Note: the PDK is modified. The flow below ran on IHP SG13G2 with a modified .lib file, in which the cells' delays, pin capacitances and power were randomly rescaled. The results are therefore not those of the original IHP SG13G2. The other PDK files (.lef, .gds, wire RC) are unchanged.

==> src/rtl/pipe_stage_skid_reg.sv <==
// pipe_stage_skid_reg: valid/ready pipeline register with a two-entry skid buffer and synchronous flush.
// Optional stall counter output enabled by defining PIPE_STAGE_STALL_CNT_EN.
module pipe_stage_skid_reg #(
    parameter int DATA_W = 101,
    parameter int CTRL_W = 6
) (
    input  logic              clk,
    input  logic              reset,
    input  logic              flush,
    input  logic              in_valid,
    output logic              in_ready,
    input  logic [DATA_W-1:0] in_data,
    input  logic [CTRL_W-1:0] in_ctrl,
    output logic              out_valid,
    input  logic              out_ready,
    output logic [DATA_W-1:0] out_data,
    output logic [CTRL_W-1:0] out_ctrl
`ifdef PIPE_STAGE_STALL_CNT_EN
    ,
    output logic [31:0]       stall_cnt
`endif
);
    logic              main_v_q, main_v_d, skid_v_q, skid_v_d, in_ready_q, in_ready_d;
    logic [DATA_W-1:0] main_data_q, main_data_d, skid_data_q, skid_data_d;
    logic [CTRL_W-1:0] main_ctrl_q, main_ctrl_d, skid_ctrl_q, skid_ctrl_d;
    logic              acc, drn;

    assign acc       = in_valid & in_ready_q;
    assign drn       = main_v_q & out_ready;
    assign in_ready  = in_ready_q;
    assign out_valid = main_v_q;
    assign out_data  = main_data_q;
    assign out_ctrl  = main_v_q ? main_ctrl_q : '0;

    always_comb begin
        main_v_d    = main_v_q;
        main_data_d = main_data_q;
        main_ctrl_d = main_ctrl_q;
        skid_v_d    = skid_v_q;
        skid_data_d = skid_data_q;
        skid_ctrl_d = skid_ctrl_q;
        if (flush) begin
            main_v_d    = 1'b0;
            main_data_d = '0;
            main_ctrl_d = '0;
            skid_v_d    = 1'b0;
            skid_data_d = '0;
            skid_ctrl_d = '0;
        end else if (skid_v_q) begin
            // in_ready is low here, so only a drain can move anything
            if (drn) begin
                main_v_d    = 1'b1;
                main_data_d = skid_data_q;
                main_ctrl_d = skid_ctrl_q;
                skid_v_d    = 1'b0;
            end
        end else if (acc && (!main_v_q || drn)) begin
            main_v_d    = 1'b1;
            main_data_d = in_data;
            main_ctrl_d = in_ctrl;
        end else if (acc) begin
            skid_v_d    = 1'b1;
            skid_data_d = in_data;
            skid_ctrl_d = in_ctrl;
        end else if (drn) begin
            main_v_d = 1'b0;
        end
        in_ready_d = !skid_v_d;
    end

    always_ff @(posedge clk or posedge reset) begin
        if (reset) begin
            main_v_q    <= 1'b0;
            main_data_q <= '0;
            main_ctrl_q <= '0;
            skid_v_q    <= 1'b0;
            skid_data_q <= '0;
            skid_ctrl_q <= '0;
            in_ready_q  <= 1'b1;
        end else begin
            main_v_q    <= main_v_d;
            main_data_q <= main_data_d;
            main_ctrl_q <= main_ctrl_d;
            skid_v_q    <= skid_v_d;
            skid_data_q <= skid_data_d;
            skid_ctrl_q <= skid_ctrl_d;
            in_ready_q  <= in_ready_d;
        end
    end

`ifdef PIPE_STAGE_STALL_CNT_EN
    logic [31:0] stall_cnt_q;
    assign stall_cnt = stall_cnt_q;

    always_ff @(posedge clk or posedge reset) begin
        if (reset) stall_cnt_q <= '0;
        else if (main_v_q && !out_ready && stall_cnt_q != 32'hFFFF_FFFF) stall_cnt_q <= stall_cnt_q + 32'd1;
    end
`endif
endmodule

==> config.mk <==
export PLATFORM = ihp-sg13g2
export DESIGN_NAME = pipe_stage_skid_reg
export DESIGN_NICKNAME = d
export VERILOG_FILES = /design/src/rtl/pipe_stage_skid_reg.sv
export SDC_FILE = /design/constraint.sdc
export NUM_CORES = 1
export LEC_CHECK = 0
export ABC_AREA = 1
export BUFFER_PORTS_ARGS = -buffer_cell sg13g2_buf_2
export CORE_MARGIN = 35
export CORE_UTILIZATION = 51
export CTS_BUF_LIST = sg13g2_buf_4
export CTS_CLUSTER_DIAMETER = 60
export DETAILED_ROUTE_END_ITERATION = 10
export LIB_FILES = /design/modified/sg13g2_stdcell_typ_1p20V_25C.lib
export PLACE_DENSITY = 0.8
export SLEW_MARGIN = 30
export SYNTH_ARGS = -nofsm -noshare
export SYNTH_HDL_FRONTEND = slang
export SYNTH_SLANG_ARGS = --single-unit
==> constraint.sdc <==
create_clock -name clk -period 7.5 [get_ports clk]
set_clock_uncertainty 0.15 [all_clocks]
set_input_delay 1.5 -clock clk [delete_from_list [all_inputs] [get_ports clk]]
set_output_delay 1.5 -clock clk [all_outputs]
set_load 0.005 [all_outputs]
==> ihp-sg13g2_excerpts/config.mk <==
# Excerpt of ihp-sg13g2/config.mk
# The design's config.mk overrides what is set with ?=.
export DONT_USE_CELLS += \
sg13g2_lgcp_1 \
sg13g2_sighold \
sg13g2_slgcp_1 \
sg13g2_dfrbp_2
export CORE_MARGIN ?= 17.5
export PLACE_DENSITY ?= 0.65
export MIN_ROUTING_LAYER    ?= Metal2
export MAX_ROUTING_LAYER    ?= Metal5
==> ihp-sg13g2_excerpts/tech.lef <==
# Excerpt of ihp-sg13g2/lef/sg13g2_tech.lef
LAYER Metal1
  TYPE ROUTING ;
  DIRECTION HORIZONTAL ;
  PITCH 0.42 ;
  WIDTH 0.16 ;
END Metal1
LAYER Metal2
  TYPE ROUTING ;
  DIRECTION VERTICAL ;
  PITCH 0.48 ;
  WIDTH 0.20 ;
END Metal2
LAYER Metal3
  TYPE ROUTING ;
  DIRECTION HORIZONTAL ;
  PITCH 0.42 ;
  WIDTH 0.20 ;
END Metal3
LAYER Metal4
  TYPE ROUTING ;
  DIRECTION VERTICAL ;
  PITCH 0.48 ;
  WIDTH 0.20 ;
END Metal4
LAYER Metal5
  TYPE ROUTING ;
  DIRECTION HORIZONTAL ;
  PITCH 0.42 ;
  WIDTH 0.20 ;
END Metal5
# Excerpt of ihp-sg13g2/lef/sg13g2_stdcell.lef
SITE CoreSite
  CLASS CORE ;
  SIZE 0.48 BY 3.78 ;
END CoreSite
==> ihp-sg13g2_excerpts/setRC.tcl <==
# Excerpt of ihp-sg13g2/setRC.tcl
# kohm/um and pF/um, for estimates until the routed wires are extracted.
set_layer_rc -layer Metal2 -resistance 2.53519E-03 -capacitance 1.69121E-04
set_layer_rc -layer Metal3 -resistance 1.54329E-03 -capacitance 1.82832E-04
set_layer_rc -layer Metal4 -resistance 6.31424E-04 -capacitance 1.66454E-04
set_layer_rc -layer Metal5 -resistance 6.84051E-04 -capacitance 8.57431E-05
set_wire_rc -signal -resistance 2.07259E-03 -capacitance 1.73072E-04
set_wire_rc -clock -resistance 2.48603E-03 -capacitance 1.44812E-04
==> ihp-sg13g2_excerpts/modified/cells.lib <==
/* Modified .lib (not the original IHP SG13G2 values) */
/* An excerpt, not the whole library; the values are the modified ones that the flow read. Cells:
   for some kinds of gate, the type with the most total area after synthesis of run 1. Some cells of
   the worst setup path after synthesis of run 1 are included. Some of that path's arcs have their
   delay table, with only the index points near the path's slews and loads. Where several tables fit
   an arc's edges, the slowest sets its delay; tables that set no delay on this path are left out.
   The other tables are samples, cut to their first index points. Other cells, attributes and tables
   are omitted. */
/* /design/modified/sg13g2_stdcell_typ_1p20V_25C.lib (modified) */
library (sg13g2_stdcell_typ_1p20V_25C) {
  delay_model : table_lookup;
  capacitive_load_unit (1,pf);
  leakage_power_unit : "1pW";
  time_unit : "1ns";
  voltage_unit : "1V";
  input_threshold_pct_fall : 50;
  input_threshold_pct_rise : 50;
  nom_voltage : 1.2;
  output_threshold_pct_fall : 50;
  output_threshold_pct_rise : 50;
  slew_lower_threshold_pct_fall : 20;
  slew_lower_threshold_pct_rise : 20;
  slew_upper_threshold_pct_fall : 80;
  slew_upper_threshold_pct_rise : 80;
  power_lut_template (POWER_7x7ds1) {
    variable_1 : input_transition_time;
    variable_2 : total_output_net_capacitance;
  }
  lu_table_template (TIMING_DELAY_7x7ds1) {
    variable_1 : input_net_transition;
    variable_2 : total_output_net_capacitance;
  }
  power_lut_template (passive_POWER_7x1ds1) {
    variable_1 : input_transition_time;
  }
  cell (sg13g2_a21o_1) {
    area : 12.7008;
    pin (X) {
      direction : "output";
      function : "((A1*A2)+B1)";
      max_capacitance : 0.3;
      timing () {
        related_pin : "B1";
        timing_sense : positive_unate;
        timing_type : combinational;
        when : "(A1 * !A2)";
        cell_rise (TIMING_DELAY_7x7ds1) {
          index_1 ("0.0186, 0.0966, 0.174");
          index_2 ("0.001, 0.0234, 0.039");
          values ( \
            "0.0412572, 0.092962, 0.126714", \
            "0.0678199, 0.120742, 0.154599", \
            "0.084396, 0.139138, 0.173009" \
          );
        }
      }
    }
    pin (A1) {
      direction : "input";
      capacitance : 0.00255453;
    }
    pin (A2) {
      direction : "input";
      capacitance : 0.0026389;
    }
    pin (B1) {
      direction : "input";
      capacitance : 0.00247373;
    }
  }
  cell (sg13g2_a21oi_1) {
    area : 9.072;
    cell_leakage_power : 220.941;
    pin (Y) {
      direction : "output";
      function : "!((A1*A2)+B1)";
      max_capacitance : 0.3;
      internal_power () {
        related_pin : "B1";
        rise_power (POWER_7x7ds1) {
          index_1 ("0.0186, 0.0966");
          index_2 ("0.001, 0.0234");
          values ( \
            "0.00191816, 0.00230087", \
            "0.00186732, 0.00208801" \
          );
        }
      }
    }
    pin (A1) {
      direction : "input";
      capacitance : 0.00283308;
    }
    pin (A2) {
      direction : "input";
      capacitance : 0.00286652;
    }
    pin (B1) {
      direction : "input";
      capacitance : 0.00270559;
    }
  }
  cell (sg13g2_buf_4) {
    area : 14.5152;
    cell_leakage_power : 455.428;
    pin (X) {
      direction : "output";
      function : "A";
      max_capacitance : 1.2;
      timing () {
        related_pin : "A";
        timing_sense : positive_unate;
        timing_type : combinational;
        cell_rise (TIMING_DELAY_7x7ds1) {
          index_1 ("0.0186, 0.0966");
          index_2 ("0.001, 0.0936, 0.156");
          values ( \
            "0.0637764, 0.131825, 0.171445", \
            "0.101306, 0.170419, 0.209832" \
          );
        }
      }
    }
    pin (A) {
      direction : "input";
      capacitance : 0.00348002;
    }
  }
  cell (sg13g2_dfrbpq_1) {
    area : 48.9888;
    cell_leakage_power : 617.724;
    pin (Q) {
      direction : "output";
      function : "IQ";
      max_capacitance : 0.3;
      timing () {
        related_pin : "CLK";
        timing_sense : non_unate;
        timing_type : rising_edge;
        cell_rise (TIMING_DELAY_7x7ds1) {
          index_1 ("0.0186, 0.0966");
          index_2 ("0.001, 0.0234, 0.039");
          values ( \
            "0.129739, 0.183891, 0.219844", \
            "0.160923, 0.215553, 0.251601" \
          );
        }
      }
    }
    pin (CLK) {
      direction : "input";
      capacitance : 0.00368367;
      internal_power () {
        rise_power (passive_POWER_7x1ds1) {
          index_1 ("0.0186, 0.0966, 0.174");
          values ( \
            "0.0115991, 0.0111935, 0.0112212" \
          );
        }
      }
    }
    pin (D) {
      direction : "input";
      capacitance : 0.00188809;
    }
    pin (RESET_B) {
      direction : "input";
      capacitance : 0.00676526;
    }
    ff (IQ,IQN) {
      clear : "RESET_B'";
      clocked_on : "CLK";
      next_state : "D";
    }
  }
  cell (sg13g2_inv_1) {
    area : 5.4432;
    cell_leakage_power : 81.9042;
    pin (Y) {
      direction : "output";
      function : "!(A)";
      max_capacitance : 0.3;
      timing () {
        related_pin : "A";
        timing_sense : negative_unate;
        timing_type : combinational;
        cell_rise (TIMING_DELAY_7x7ds1) {
          index_1 ("0.0186, 0.0966, 0.174");
          index_2 ("0.001, 0.0234");
          values ( \
            "0.0234438, 0.0967825", \
            "0.0454101, 0.145212", \
            "0.0563836, 0.183574" \
          );
        }
      }
    }
    pin (A) {
      direction : "input";
      capacitance : 0.00318287;
    }
  }
  cell (sg13g2_nand2_1) {
    area : 7.2576;
    cell_leakage_power : 96.6823;
    pin (Y) {
      direction : "output";
      function : "!(A*B)";
      max_capacitance : 0.3;
    }
    pin (A) {
      direction : "input";
      capacitance : 0.00323224;
    }
    pin (B) {
      direction : "input";
      capacitance : 0.00333549;
    }
  }
  cell (sg13g2_nand3_1) {
    area : 9.072;
    pin (Y) {
      direction : "output";
      function : "!(A*B*C)";
      max_capacitance : 0.3;
      timing () {
        related_pin : "C";
        timing_sense : negative_unate;
        timing_type : combinational;
        cell_fall (TIMING_DELAY_7x7ds1) {
          index_1 ("0.0186, 0.0966");
          index_2 ("0.001, 0.0234");
          values ( \
            "0.0640092, 0.215615", \
            "0.09284, 0.250615" \
          );
        }
      }
    }
    pin (A) {
      direction : "input";
      capacitance : 0.00322534;
    }
    pin (B) {
      direction : "input";
      capacitance : 0.00337063;
    }
    pin (C) {
      direction : "input";
      capacitance : 0.00333667;
    }
  }
  cell (sg13g2_nor2_1) {
    area : 7.2576;
    pin (Y) {
      direction : "output";
      function : "!(A+B)";
      max_capacitance : 0.3;
      timing () {
        related_pin : "B";
        timing_sense : negative_unate;
        timing_type : combinational;
        cell_rise (TIMING_DELAY_7x7ds1) {
          index_1 ("0.0186, 0.0966");
          index_2 ("0.001, 0.0234");
          values ( \
            "0.0354437, 0.167884", \
            "0.0583183, 0.203188" \
          );
        }
      }
    }
    pin (A) {
      direction : "input";
      capacitance : 0.00370963;
    }
    pin (B) {
      direction : "input";
      capacitance : 0.00356125;
    }
  }
  cell (sg13g2_nor2b_1) {
    area : 9.072;
    cell_leakage_power : 332.158;
    pin (Y) {
      direction : "output";
      function : "!(A+!B_N)";
      max_capacitance : 0.3;
      internal_power () {
        related_pin : "B_N";
        rise_power (POWER_7x7ds1) {
          index_1 ("0.0186, 0.0966, 0.174");
          index_2 ("0.001, 0.0234");
          values ( \
            "0.00471511, 0.00489586", \
            "0.00460744, 0.0048388", \
            "0.0045714, 0.0047839" \
          );
        }
      }
    }
    pin (A) {
      direction : "input";
      capacitance : 0.00356665;
    }
    pin (B_N) {
      direction : "input";
      capacitance : 0.00276443;
    }
  }
  cell (sg13g2_o21ai_1) {
    area : 9.072;
    cell_leakage_power : 322.932;
    pin (Y) {
      direction : "output";
      function : "!((A1+A2)*B1)";
      max_capacitance : 0.3;
      timing () {
        related_pin : "A1";
        timing_sense : negative_unate;
        timing_type : combinational;
        cell_rise (TIMING_DELAY_7x7ds1) {
          index_1 ("0.0186, 0.0966");
          index_2 ("0.001, 0.0234");
          values ( \
            "0.0688467, 0.230336", \
            "0.0982087, 0.263713" \
          );
        }
      }
    }
    pin (A1) {
      direction : "input";
      capacitance : 0.00445045;
    }
    pin (A2) {
      direction : "input";
      capacitance : 0.00440959;
    }
    pin (B1) {
      direction : "input";
      capacitance : 0.00423671;
    }
  }
}
Results with the modified .lib:
## Word-level counts from Yosys, hierarchy flattened

Index checks and enable logic that the tools add are counted.

- Eq/ne operators: 4
- Mux-type cells: 28
- Bitwise gates (word level): 2
- Reduce and logical (&&, ||, !) cells: 10

Operator list:

| operator | number |
|---|---|
| two-way mux 101 bit | 8 |
| two-way mux 6 bit | 9 |
| two-way mux 1 bit | 11 |
| AND reduction 3 bit | 2 |
| nonzero test 3 bit | 2 |
| != test 2 bit (second input constant) | 2 |
| != test 4 x 3 -> 1 bit (second input constant) | 1 |
| != test 3 x 2 -> 1 bit (second input constant) | 1 |
| bitwise AND 1 bit | 2 |
| logical NOT 1 bit | 2 |
| AND reduction 2 bit | 1 |
| nonzero test 2 bit | 1 |
| logical AND 1 bit | 1 |
| logical OR 1 bit | 1 |

- Register bits: 217
- Input bits: 112
- Output and inout bits: 109
- Word-level logic and storage cells: 51

## Logic depth before layout (Yosys ltp)

Gate-level depths: netlist of run 1.

- Word-level depth: 7
- Depth in mapped cells: 9
- Gate-level depth less buffers: 6

## Worst setup path before layout of run 1

OpenSTA, ideal clock, no wires.

- Kind: input -> register
- From: input port flush
- To: register skid_data_q[56]
- Library setup time: 0.096 ns
- Data arrival time: 2.080 ns
- Path slack: 5.174 ns
- Cell stages on the path: 8
- Cell sequence: nor2_1 > buf_4 > nand3_1 > buf_4 > buf_16 > buf_16 > nor2b_2 > a21o_1

- Longest elaborated chain between the ends: 2
- Elaborated cells on any way between the ends: 5
- Classes of those cells: 2 x eq/ne; 1 x mux; 2 x reduce/logical

Ends and longest elaborated chain:

| element | line | RTL |
|---|---|---|
| start, declared | 9 | `input logic flush,` |
| != test 2 bit (no source line) / nonzero test 2 bit (equally long branches) | n/a |  |
| AND reduction 3 bit (no source line) | n/a |  |
| end signal, assigned | 85 | `skid_data_q <= skid_data_d;` |
| end, declared | 24 | `logic [DATA_W-1:0] main_data_q, main_data_d, skid_data_q, skid_data_d;` |

Parallel ways exist; a longest one is shown, timed or not.
A chain may end at the register's enable or synchronous reset.

## Worst setup path after layout of run 1

- From: input port flush
- To: register skid_data_q[14]

The elaborated chain is that of the path after synthesis.

## Use of the excerpt's cells after synthesis of run 1

Cells by type:

| library cell | number | area (um^2) |
|---|---|---|
| dfrbpq_1 | 217 | 10630.6 |
| nor2b_1 | 195 | 1769.0 |
| a21oi_1 | 167 | 1515.0 |
| inv_1 | 169 | 919.9 |
| a21o_1 | 51 | 647.7 |
| buf_4 | 28 | 406.4 |
| nor2_1 | 9 | 65.3 |
| nand2_1 | 4 | 29.0 |
| nand3_1 | 1 | 9.1 |
| o21ai_1 | 1 | 9.1 |
| other types (8) | 174 | 2104.3 |
| total | 1016 | 18105.5 |

## Slew, load and delay along the worst setup path after synthesis of run 1

OpenSTA, ideal clock, no wires.

- Kind: input -> register
- Arrival at the input port: 1.5000 ns

Arcs:

| library cell | arc | edges | input slew (ns) | load (pF) | arc delay (ns) | output arrival (ns) |
|---|---|---|---|---|---|---|
| nor2_1 | B->Y | fall->rise | 0.0000 | 0.0036 | 0.0452 | 1.5452 |
| buf_4 | A->X | rise->rise | 0.0507 | 0.0243 | 0.0965 | 1.6417 |
| nand3_1 | C->Y | rise->fall | 0.0382 | 0.0033 | 0.0872 | 1.7289 |
| buf_4 | A->X | fall->fall | 0.0682 | 0.0608 | 0.1153 | 1.8441 |
| buf_16 | A->X | fall->fall | 0.0547 | 0.0586 | 0.0815 | 1.9256 |
| buf_16 | A->X | fall->fall | 0.0252 | 0.0673 | 0.0703 | 1.9959 |
| nor2b_2 | A->Y | fall->rise | 0.0258 | 0.0025 | 0.0372 | 2.0331 |
| a21o_1 | B1->X | rise->rise | 0.0301 | 0.0019 | 0.0472 | 2.0803 |

- Data arrival time: 2.0803 ns
- Required time: 7.2543 ns
- Path slack: 5.1739 ns

Results with the modified .lib:
==> results.yml, run 1 <==
run_status:
  status: "finished, final reports clean"
critical_path:
  end_kind: "register"
  path_max_fanout: 8
  critPathArrivalTime_ns: 3.34
  cp-start-kind: "input pin"
  crit_type: "input pin to register"
  crit_required_ns: 7.59
clock_tree:
  cts_resized: 0
  post-cts-setup-buffer-count: 0
  root_buffer: "buf_4"
  htree_levels: 3
  hold_buffers: 0
  cts_made_buffers: 38
  insertion_delay_ns: 0.34
  cts_tree: "built"
  clk_path_buf_depth: 3
  path_clk_slew_ns: 0.05
  cts.sinks: 217
detailed_routing:
  num_vias: 7888
  routed_wirelength_mm: 39.8
  metal3_length_mm: 18.5
  wl_per_cell_um: 29.4
  antenna_left: 0
  via_per_inst: 5.84
  top_layer: "Metal4"
  first_pass_iters: 4
  metal4_length_um: 528
  drt_iter0_drc: 446
  drt-metal2-wl_mm: 20.8
  remaining_drc_errors: 0
pwr:
  pwr-share-clk: 0.237
  p_leak_nw: 1670
  switchingPower_mw: 0.481
  vdd_drop_max_uv: 1740
  intPower_mw: 2.28
  p_per_area_nw_per_um2: 134
  p_seq_frac: 0.643
  p_sw_frac: 0.174
  totalPowerFinal_mw: 2.77
  p_comb_frac: 0.120
synth:
  syn-num-nets: 1128
  synth.top_cell.area_share: 0.587
  synthFlopType: "dfrbpq_1"
  yosysWarnings: 1
  synthTopCellsByCount: "dfrbpq_1, nor2b_1, inv_1, a21oi_1, a22oi_1"
  yosys.area.top_type: "dfrbpq_1"
  synth_area_um2: 18100
  synth_seq_cells: 217
  ys_seq_area_frac: 0.587
  synth.distinct_cells: 18
  synth.avg_cell_area_um2: 17.8
  syn_inst: 1016
  ys_top_cells_by_area: "dfrbpq_1, nor2b_1, a21oi_1, a22oi_1, inv_1"
  yosysMostFrequentCell: "dfrbpq_1"
sta:
  slew-limit-headroom: 0.803
  finalSetupTns_ns: 0
  hold_violations: 0
  grt_setup_unrepaired: "no"
  drv_fanout: 0
  slew_viol_final: 0
  worst_slew_pin_slew_ns: 0.493
  holdWs_ns: 0.111
  fin_crit_ns: 3.25
  finalCritPeriodShare: 0.434
  finalSetupViolCount: 0
  clock.fmax_ghz: 0.307
global_route:
  grt-ovfl-total: 0
  grt_max_degree: 9
  grt_usage: 0.0766
  grt_pass1_wl_mm: 58.8
  grt_pass1_vias: 8247
  antenna_found_initial: 0
floorplanning:
  dieArea_um2: 66800
  die_height_um: 258
  tap_cells: 0
  start_util: 0.520
  rows: 49
  core_um2: 34900
  pin_count: 221
  dieWidth_um: 258
placed_design:
  placed_area_um2: 20000
  port-buffer-count: 220
  gp_congestion: 0.559
  post-dp-hpwl_mm: 32.0
worst_hold_path:
  min_path_type: "register to register"
run:
  drv_cap: 0
cells_and_area:
  fin_nets: 1454
  drive_gt1_frac: 0.216
  stdcell_area_um2: 20700
  syn2layout_area_growth_pct: 14.4
  n_antenna_cell: 0
  final_core_util: 0.594
  nFillCells: 1820
-- logic make-up after synthesis --
kind of cell	count (synthesis)	synth area share
AO/OA/AOI/OAI	326	0.184
AND/OR/NAND/NOR	230	0.118
buffers and inverters	243	0.111
flip-flops	217	0.587
-- worst paths after layout --
| check | startpoint | to | cells past startpoint | slack, ns |
|---|---|---|---|---|
| worst max-delay path | flush | skid_data_q[14]$_DFFE_PP0P_ | 12 | 4.25 |
| worst min-delay path | skid_data_q[59]$_DFFE_PP0P_ | skid_data_q[59]$_DFFE_PP0P_ | 1 | 0.11 |
| worst max register to register | skid_v_q$_DFF_PP0_ | skid_data_q[14]$_DFFE_PP0P_ | 11 | 5.28 |
| worst min register to register | skid_data_q[59]$_DFFE_PP0P_ | skid_data_q[59]$_DFFE_PP0P_ | 1 | 0.11 |
| max in group asynchronous | reset | skid_data_q[99]$_DFFE_PP0P_ | 7 | 4.54 |
| min in group asynchronous | reset | skid_data_q[69]$_DFFE_PP0P_ | 2 | 1.37 |
-- flip-flops by register name (all words and copies together), names as in the netlist --
register     flops
out_data       101
skid_data_q    101
main_ctrl_q      6
skid_ctrl_q      6
in_ready         1
out_valid        1
skid_v_q         1
-- critical path, stage by stage --
cell and delay (ns):
buf_2 0.07, nor2_1 0.19, nand3_1 0.49, buf_1 0.23
buf_1 0.16, buf_1 0.14, buf_1 0.12, buf_1 0.13
buf_1 0.14, nor2b_1 0.09, a21oi_1 0.04, inv_1 0.04
-- power by group through the flow --
stage / logic [mW] / registers [mW] / clock network [mW]
5_1_grt: 0.363 / 1.78 / 0.703
3_3_place_gp: 0.329 / 1.80 / 0
3_5_place_dp: 0.334 / 1.80 / 0
4_1_cts: 0.337 / 1.78 / 0.660
6_report: 0.331 / 1.78 / 0.656
2_1_floorplan: 0.189 / 1.83 / 0
-- cell usage in the layout (no fill, tap or decap) --
cell type / netlist / layout
nor2b_2: 20 / 20
inv_4: 0 / 2
nand2_1: 4 / 4
nor2_1: 9 / 9
nor2b_1: 195 / 195
buf_4: 28 / 45
o21ai_1: 1 / 1
a21oi_1: 167 / 167
nor2_2: 1 / 1
dfrbpq_1: 217 / 217
buf_2: 10 / 220
nand3_1: 1 / 1
a22oi_1: 107 / 107
inv_2: 3 / 4
buf_1: 17 / 137
a21o_1: 51 / 51
inv_1: 169 / 169
-- metrics by stage --
stage,worst slack (ns),cells
floorplan,0.286,1016
global placement,4.08,1302
detailed placement,3.93,1302
CTS,4.29,1350
global route,4.13,1350
finish,4.25,1350
-- per-layer routing --
layer   GRT usage  vias up
Metal4   0.000646        0
Metal3      0.127       91
Metal2      0.184     3641
Metal5          0        -
Metal1          -     4156
-- layout make-up --
cell class,instances,area (µm²),area share
Clock buffer,45,653,0.0315
Inverter,172,942,0.0455
Timing Repair Buffer,357,2990,0.144
Clock inverter,3,29.0,0.00140
Sequential cell,217,10600,0.513
Multi-Input combinational cell,556,5470,0.264
Power figures use the tool's default switching activity.
==> run 2: changes to the inputs <==
--- a/config.mk
+++ b/config.mk
@@ -5,10 +5,10 @@
 export SDC_FILE = /design/constraint.sdc
 export NUM_CORES = 1
 export LEC_CHECK = 0
-export ABC_AREA = 1
+export ABC_AREA = 0
 export BUFFER_PORTS_ARGS = -buffer_cell sg13g2_buf_2
 export CORE_MARGIN = 35
-export CORE_UTILIZATION = 51
+export CORE_UTILIZATION = 52
 export CTS_BUF_LIST = sg13g2_buf_4
 export CTS_CLUSTER_DIAMETER = 60
 export DETAILED_ROUTE_END_ITERATION = 10
==> constraint.sdc (replaced) <==
create_clock -name clk -period 2.6 [get_ports clk]
set_clock_uncertainty 0.15 [all_clocks]
set_input_delay 0.52 -clock clk [delete_from_list [all_inputs] [get_ports clk]]
set_output_delay 0.52 -clock clk [all_outputs]
set_load 0.005 [all_outputs]
Results with the modified .lib:
==> run 2 against run 1 <==
Synthesized cell count fell by 3.1%. Cell count fell by 0.74%. Clock power rose to 2.9 times the previous value. Critical path type is now register to register. Critical endpoint is now skid_data_q[5]$_DFFE_PP0P_. Largest cell class unchanged.
==> results.yml, run 2 <==
placed_design:
  port-buffer-count: 220
  post-dp-hpwl_mm: 36.7
  gp_congestion: 0.562
  placed_cells: 1288
clock_tree:
  clk_path_buf_depth: 3
  hold_buffers: 0
  htree_levels: 3
  cts.sinks: 217
  root_buffer: "buf_4"
  cts_made_buffers: 39
  path_clk_slew_ns: 0.06
  post-cts-setup-buffer-count: 0
  insertion_delay_ns: 0.33
  cts_tree: "built"
  cts_resized: 0
floorplanning:
  pin_count: 221
  dieWidth_um: 266
  tap_cells: 0
  core_um2: 36900
  rows: 50
  dieArea_um2: 70500
  start_util: 0.538
  die_height_um: 266
worst_hold_path:
  min_path_type: "register to register"
  hold-path-cell-count: 2
cells_and_area:
  syn2layout_area_growth_pct: 13.2
  stdcell_count: 1340
  fin_nets: 1441
  n_antenna_cell: 0
  final_common_cell: "buf_2"
  layout_common_cells: "buf_2, dfrbpq_1, nor3_1"
  drive_gt1_frac: 0.255
pwr:
  p_seq_frac: 0.637
  p_leak_nw: 1730
  p_comb_frac: 0.119
  p_sw_frac: 0.181
  pwr-share-clk: 0.244
  p_per_area_nw_per_um2: 352
  switchingPower_mw: 1.43
  vdd_drop_max_uv: 4030
  intPower_mw: 6.48
sta:
  finalSetupTns_ns: 0
  drv_fanout: 0
  slew-limit-headroom: 0.830
  slew_viol_final: 0
  worst_slew_pin_slew_ns: 0.426
  clock.fmax_ghz: 0.565
  fin_crit_ns: 1.77
  finalSetupViolCount: 0
  hold_violations: 0
  finalCritPeriodShare: 0.681
  grt_setup_unrepaired: "no"
detailed_routing:
  num_vias: 8582
  remaining_drc_errors: 0
  wl_per_cell_um: 33.5
  via_per_inst: 6.40
  drt_iter0_drc: 371
  antenna_left: 0
  first_pass_iters: 5
  routed_wirelength_mm: 44.9
run_status:
  status: "finished, final reports clean"
critical_path:
  path_max_fanout: 8
  cp-start-kind: "register"
  r2r_setup_slack_ns: 0.83
  crit_type: "register to register"
  critPathArrivalTime_ns: 1.86
  rr_worst_depth: 7
  end_kind: "register"
  crit_required_ns: 2.69
global_route:
  grt_max_degree: 9
  antenna_found_initial: 0
  grt_pass1_vias: 9124
  grt-ovfl-total: 0
  grt_pass1_wl_mm: 66.5
  grt_usage: 0.0822
synth:
  yosysMostFrequentCell: "dfrbpq_1"
  synth_area_um2: 19900
  yosys.area.top_type: "dfrbpq_1"
  syn-num-nets: 1096
  synth.distinct_cells: 21
  synth_seq_cells: 217
  synth.top_cell.area_share: 0.535
  synthFlopType: "dfrbpq_1"
  synthTopCellsByCount: "dfrbpq_1, nor3_1, and2_1, mux2_1, a21o_1"
  yosysWarnings: 1
  ys_seq_area_frac: 0.535
  ys_top_cells_by_area: "dfrbpq_1, mux2_1, nor3_1, a21o_1, and2_1"
  syn_inst: 984
  synth.avg_cell_area_um2: 20.2
run:
  drv_cap: 0
run 2: cell types whose count changed after synthesis, moves of 13 or more:
cell / previous run / this run
a21o_1: 51 / 107
a21oi_2: 0 / 30
nor3_1: 0 / 184
buf_2: 10 / 31
and2_1: 0 / 113
a21oi_1: 167 / 79
inv_1: 169 / 4
buf_4: 28 / 10
buf_1: 17 / 30
mux2_1: 0 / 108
nor2b_2: 20 / 0
nor3_2: 0 / 31
a22oi_1: 107 / 0
nor2b_1: 195 / 0
run 2: kinds of logic (layout without fill, tap and decap cells):
kind of cell | Yosys count | in the layout | synth area share
AND/OR/NAND/NOR | 338 | 338 | 0.166
AO/OA/AOI/OAI | 218 | 218 | 0.127
flip-flops | 217 | 217 | 0.535
multiplexers | 108 | 108 | 0.0986
buffers and inverters | 103 | 459 | 0.0733
run 2: power by group through the flow:
| stage | Sequential [mW] | Combinational [mW] | Clock [mW] |
|---|---|---|---|
| after floorplan | 5.11 | 0.608 | 0 |
| after global placement | 5.11 | 0.927 | 0 |
| after detailed placement | 5.11 | 0.942 | 0 |
| after CTS | 5.04 | 0.946 | 1.94 |
| after global routing | 5.05 | 1.02 | 2.07 |
| final | 5.04 | 0.941 | 1.93 |
run 2: final cells by class:
type,count,area (µm²)
multi-input cells,664,7790
inverters,4,27.2
clock inverters,7,65.3
clock buffers,45,653
repair buffers,403,3340
flip-flops and latches,217,10600
fillers,1840,14400
run 2: worst paths after layout:
kind	from	end
max	out_valid$_DFFE_PP0P_	skid_data_q[5]$_DFFE_PP0P_
min	out_data[6]$_DFFE_PP0P_	out_data[6]$_DFFE_PP0P_
max reg2reg	out_valid$_DFFE_PP0P_	skid_data_q[5]$_DFFE_PP0P_
min reg2reg	out_data[6]$_DFFE_PP0P_	out_data[6]$_DFFE_PP0P_
max in group asynchronous	reset	skid_data_q[78]$_DFFE_PP0P_
min in group asynchronous	reset	out_data[27]$_DFFE_PP0P_
run 2: through the flow:
step	total power, mW	util	area (µm²)	worst slack (ns)	hold WS, ns
floorplan	5.72	-	19900	0.370	0.0777
global placement	6.04	0.590	21800	0.580	0.0840
detailed placement	6.06	0.590	21800	0.483	0.0869
CTS	7.93	0.610	22500	0.799	0.101
global route	8.14	0.610	22500	0.630	0.110
finish	7.91	0.610	22500	0.829	0.0995
run 2: routing by layer:
| layer | vias up | track usage | wire (µm) |
|---|---|---|---|
| Metal4 | 4 | 0 | 836 |
| Metal2 | 4071 | 0.198 | 23300 |
| Metal5 | - | 0 | 51 |
| Metal1 | 4351 | - | - |
| Metal3 | 156 | 0.137 | 20700 |
run 2: critical path, stage by stage (launching register included):
cell and delay [ns]:
dfrbpq_1 0.26, nand2b_1 0.30, nor4_2 0.30, buf_1 0.19, buf_1 0.13, buf_1 0.16
and2_1 0.13, a21o_1 0.06
==> run 3: changes to the inputs <==
--- a/config.mk
+++ b/config.mk
@@ -5,10 +5,10 @@
 export SDC_FILE = /design/constraint.sdc
 export NUM_CORES = 1
 export LEC_CHECK = 0
-export ABC_AREA = 0
+export ABC_AREA = 1
 export BUFFER_PORTS_ARGS = -buffer_cell sg13g2_buf_2
 export CORE_MARGIN = 35
-export CORE_UTILIZATION = 52
+export CORE_UTILIZATION = 51
 export CTS_BUF_LIST = sg13g2_buf_4
 export CTS_CLUSTER_DIAMETER = 60
 export DETAILED_ROUTE_END_ITERATION = 10
==> constraint.sdc (replaced) <==
create_clock -name clk -period 1.6 [get_ports clk]
set_clock_uncertainty 0.15 [all_clocks]
set_input_delay 0.32 -clock clk [delete_from_list [all_inputs] [get_ports clk]]
set_output_delay 0.32 -clock clk [all_outputs]
set_load 0.005 [all_outputs]
Results with the modified .lib:
==> run 3 against run 2 <==
Largest cell class unchanged. Clock power grew 65%. Power rose by 67%. Setup slack worse by 0.55 ns. Cell area is 3.6% lower.
==> results.yml, run 3 (synthesis results as in run 1) <==
detailed_routing:
  wl_per_cell_um: 29.2
  drt_iter0_drc: 392
  first_pass_iters: 4
  antenna_left: 0
  via_per_inst: 5.75
  routed_wirelength_mm: 41.2
  remaining_drc_errors: 0
  num_vias: 8098
sta:
  fin_crit_ns: 1.32
  slew_viol_final: 0
  holdWs_ns: 0.0252
  finalCritPeriodShare: 0.823
  slew-limit-headroom: 0.892
  finalSetupTns_ns: 0
  clock.fmax_ghz: 0.760
  drv_fanout: 0
  hold_violations: 0
  finalWorstSetupSlack_ns: 0.284
  grt_setup_unrepaired: "no"
  finalSetupViolCount: 0
  worst_slew_pin_slew_ns: 0.271
critical_path:
  r2r_setup_slack_ns: 0.30
  critPathArrivalTime_ns: 0.85
  cp-startpoint: "out_valid$_DFFE_PP0P_"
  timing.rr.start: "out_valid$_DFFE_PP0P_"
  crit_family: "buffers and inverters"
  crit_path_cell_trace: "inv_2, nor2_1, buf_2"
  crit_type: "register to output port"
  path_max_fanout: 7
  rr_worst_depth: 9
  crit_buf_inv: 2
  cp-start-kind: "register"
  slowest_stage: "dfrbpq_1"
  cp_num_cells: 3
  end_kind: "output port"
  r2r_end: "skid_data_q[2]$_DFFE_PP0P_"
  cp-endpoint: "out_ctrl[5]"
  critPathMaxStageDelay_ns: 0.20
  crit_required_ns: 1.13
pwr:
  totalPowerFinal_mw: 13.2
  p_per_area_nw_per_um2: 610
  vdd_drop_max_uv: 8030
  switchingPower_mw: 2.33
  p_seq_frac: 0.630
  pwr-share-clk: 0.241
  intPower_mw: 10.9
  p_comb_frac: 0.129
  p_leak_nw: 1590
  p_sw_frac: 0.176
cells_and_area:
  nFillCells: 1760
  n_antenna_cell: 0
  final_common_cell: "buf_2"
  final_core_util: 0.623
  stdcell_count: 1409
  syn2layout_area_growth_pct: 19.8
  drive_gt1_frac: 0.240
  fin_nets: 1512
  stdcell_area_um2: 21700
  layout_common_cells: "buf_2, dfrbpq_1, nor2b_1"
floorplanning:
  rows: 49
  core_um2: 34900
  dieWidth_um: 258
  tap_cells: 0
  dieArea_um2: 66800
  die_height_um: 258
  start_util: 0.520
  pin_count: 221
placed_design:
  post-dp-hpwl_mm: 33.1
  gp_congestion: 0.558
  placed_area_um2: 20500
  placed_cells: 1333
  place_ws_ns: 0.0971
  port-buffer-count: 220
global_route:
  antenna_found_initial: 0
  grt_usage: 0.0787
  grt_pass1_vias: 8485
  grt_pass1_wl_mm: 60.5
  grt-ovfl-total: 0
  grt_max_degree: 9
clock_tree:
  cts_made_buffers: 39
  cts.sinks: 217
  htree_levels: 3
  path_clk_slew_ns: 0.06
  clk_path_buf_depth: 3
  root_buffer: "buf_4"
  cts_tree: "built"
  post-cts-setup-buffer-count: 0
  insertion_delay_ns: 0.33
run:
  drv_cap: 0
worst_hold_path:
  min_path_type: "input pin to register"
  hold-path-cell-count: 3
run_status:
  status: "finished, final reports clean"
==> run 3: cell types whose count changed in the layout (fill, tap and decap cells not counted), moves of 26 or more <==
cell / before / now
inv_1: 3 / 168
dlygate4sd3_1: 0 / 26
nor3_1: 184 / 0
mux2_1: 108 / 0
and2_1: 113 / 0
a21oi_1: 79 / 167
a22oi_1: 0 / 107
a21oi_2: 30 / 0
a21o_1: 107 / 51
nor3_2: 31 / 0
buf_1: 177 / 125
nor2b_1: 0 / 195
==> run 3: tightest hold or removal path, stage by stage <==
cell	delay, ns
buf_2	0.05
a22oi_1	0.06
a21oi_1	0.05
==> run 3: metal layers <==
layer | track usage | vias to the layer above | wire length, µm
Metal5 | 0 | - | 0
Metal4 | 0 | 0 | 701
Metal3 | 0.131 | 108 | 18800
Metal2 | 0.189 | 3720 | 21600
Metal1 | - | 4270 | -
==> run 3: power by group through the flow <==
stage / clock network (mW) / registers [mW] / logic, mW
6_report: 3.19 / 8.34 / 1.71
5_1_grt: 3.40 / 8.36 / 1.87
4_1_cts: 3.20 / 8.34 / 1.68
3_5_place_dp: 0 / 8.45 / 1.67
3_3_place_gp: 0 / 8.44 / 1.64
2_1_floorplan: 0 / 8.44 / 0.885
==> run 3: worst min-delay path by stage <==
stage                                 from                          end  slack [ns]
3_5_place_dp   skid_data_q[56]$_DFFE_PP0P_  skid_data_q[56]$_DFFE_PP0P_         0.1
4_1_cts                        in_data[44]     out_data[44]$_DFFE_PP0P_       0.007
5_1_grt                        in_data[95]  skid_data_q[95]$_DFFE_PP0P_     0.00006
2_1_floorplan  skid_data_q[56]$_DFFE_PP0P_  skid_data_q[56]$_DFFE_PP0P_        0.09
6_report                       in_data[44]     out_data[44]$_DFFE_PP0P_        0.03
3_3_place_gp   skid_data_q[59]$_DFFE_PP0P_  skid_data_q[59]$_DFFE_PP0P_         0.1
==> run 3: what timing repair did <==
item | 4_1_cts | 5_1_grt
endpoints found under the setup margin | 0 | 0
resized for setup | 0 | 0
endpoints found under the hold margin | 0 | 27
hold buffers | 0 | 26
==> run 3: layout make-up <==
cell class	count	area (µm²)	share of cell area
clock buffer	46	668	0.0308
timing repair buffer	414	3920	0.180
sequential	217	10600	0.490
clock inverter	4	61.7	0.00284
multi-input combinational	556	5470	0.252
inverter	172	954	0.0440
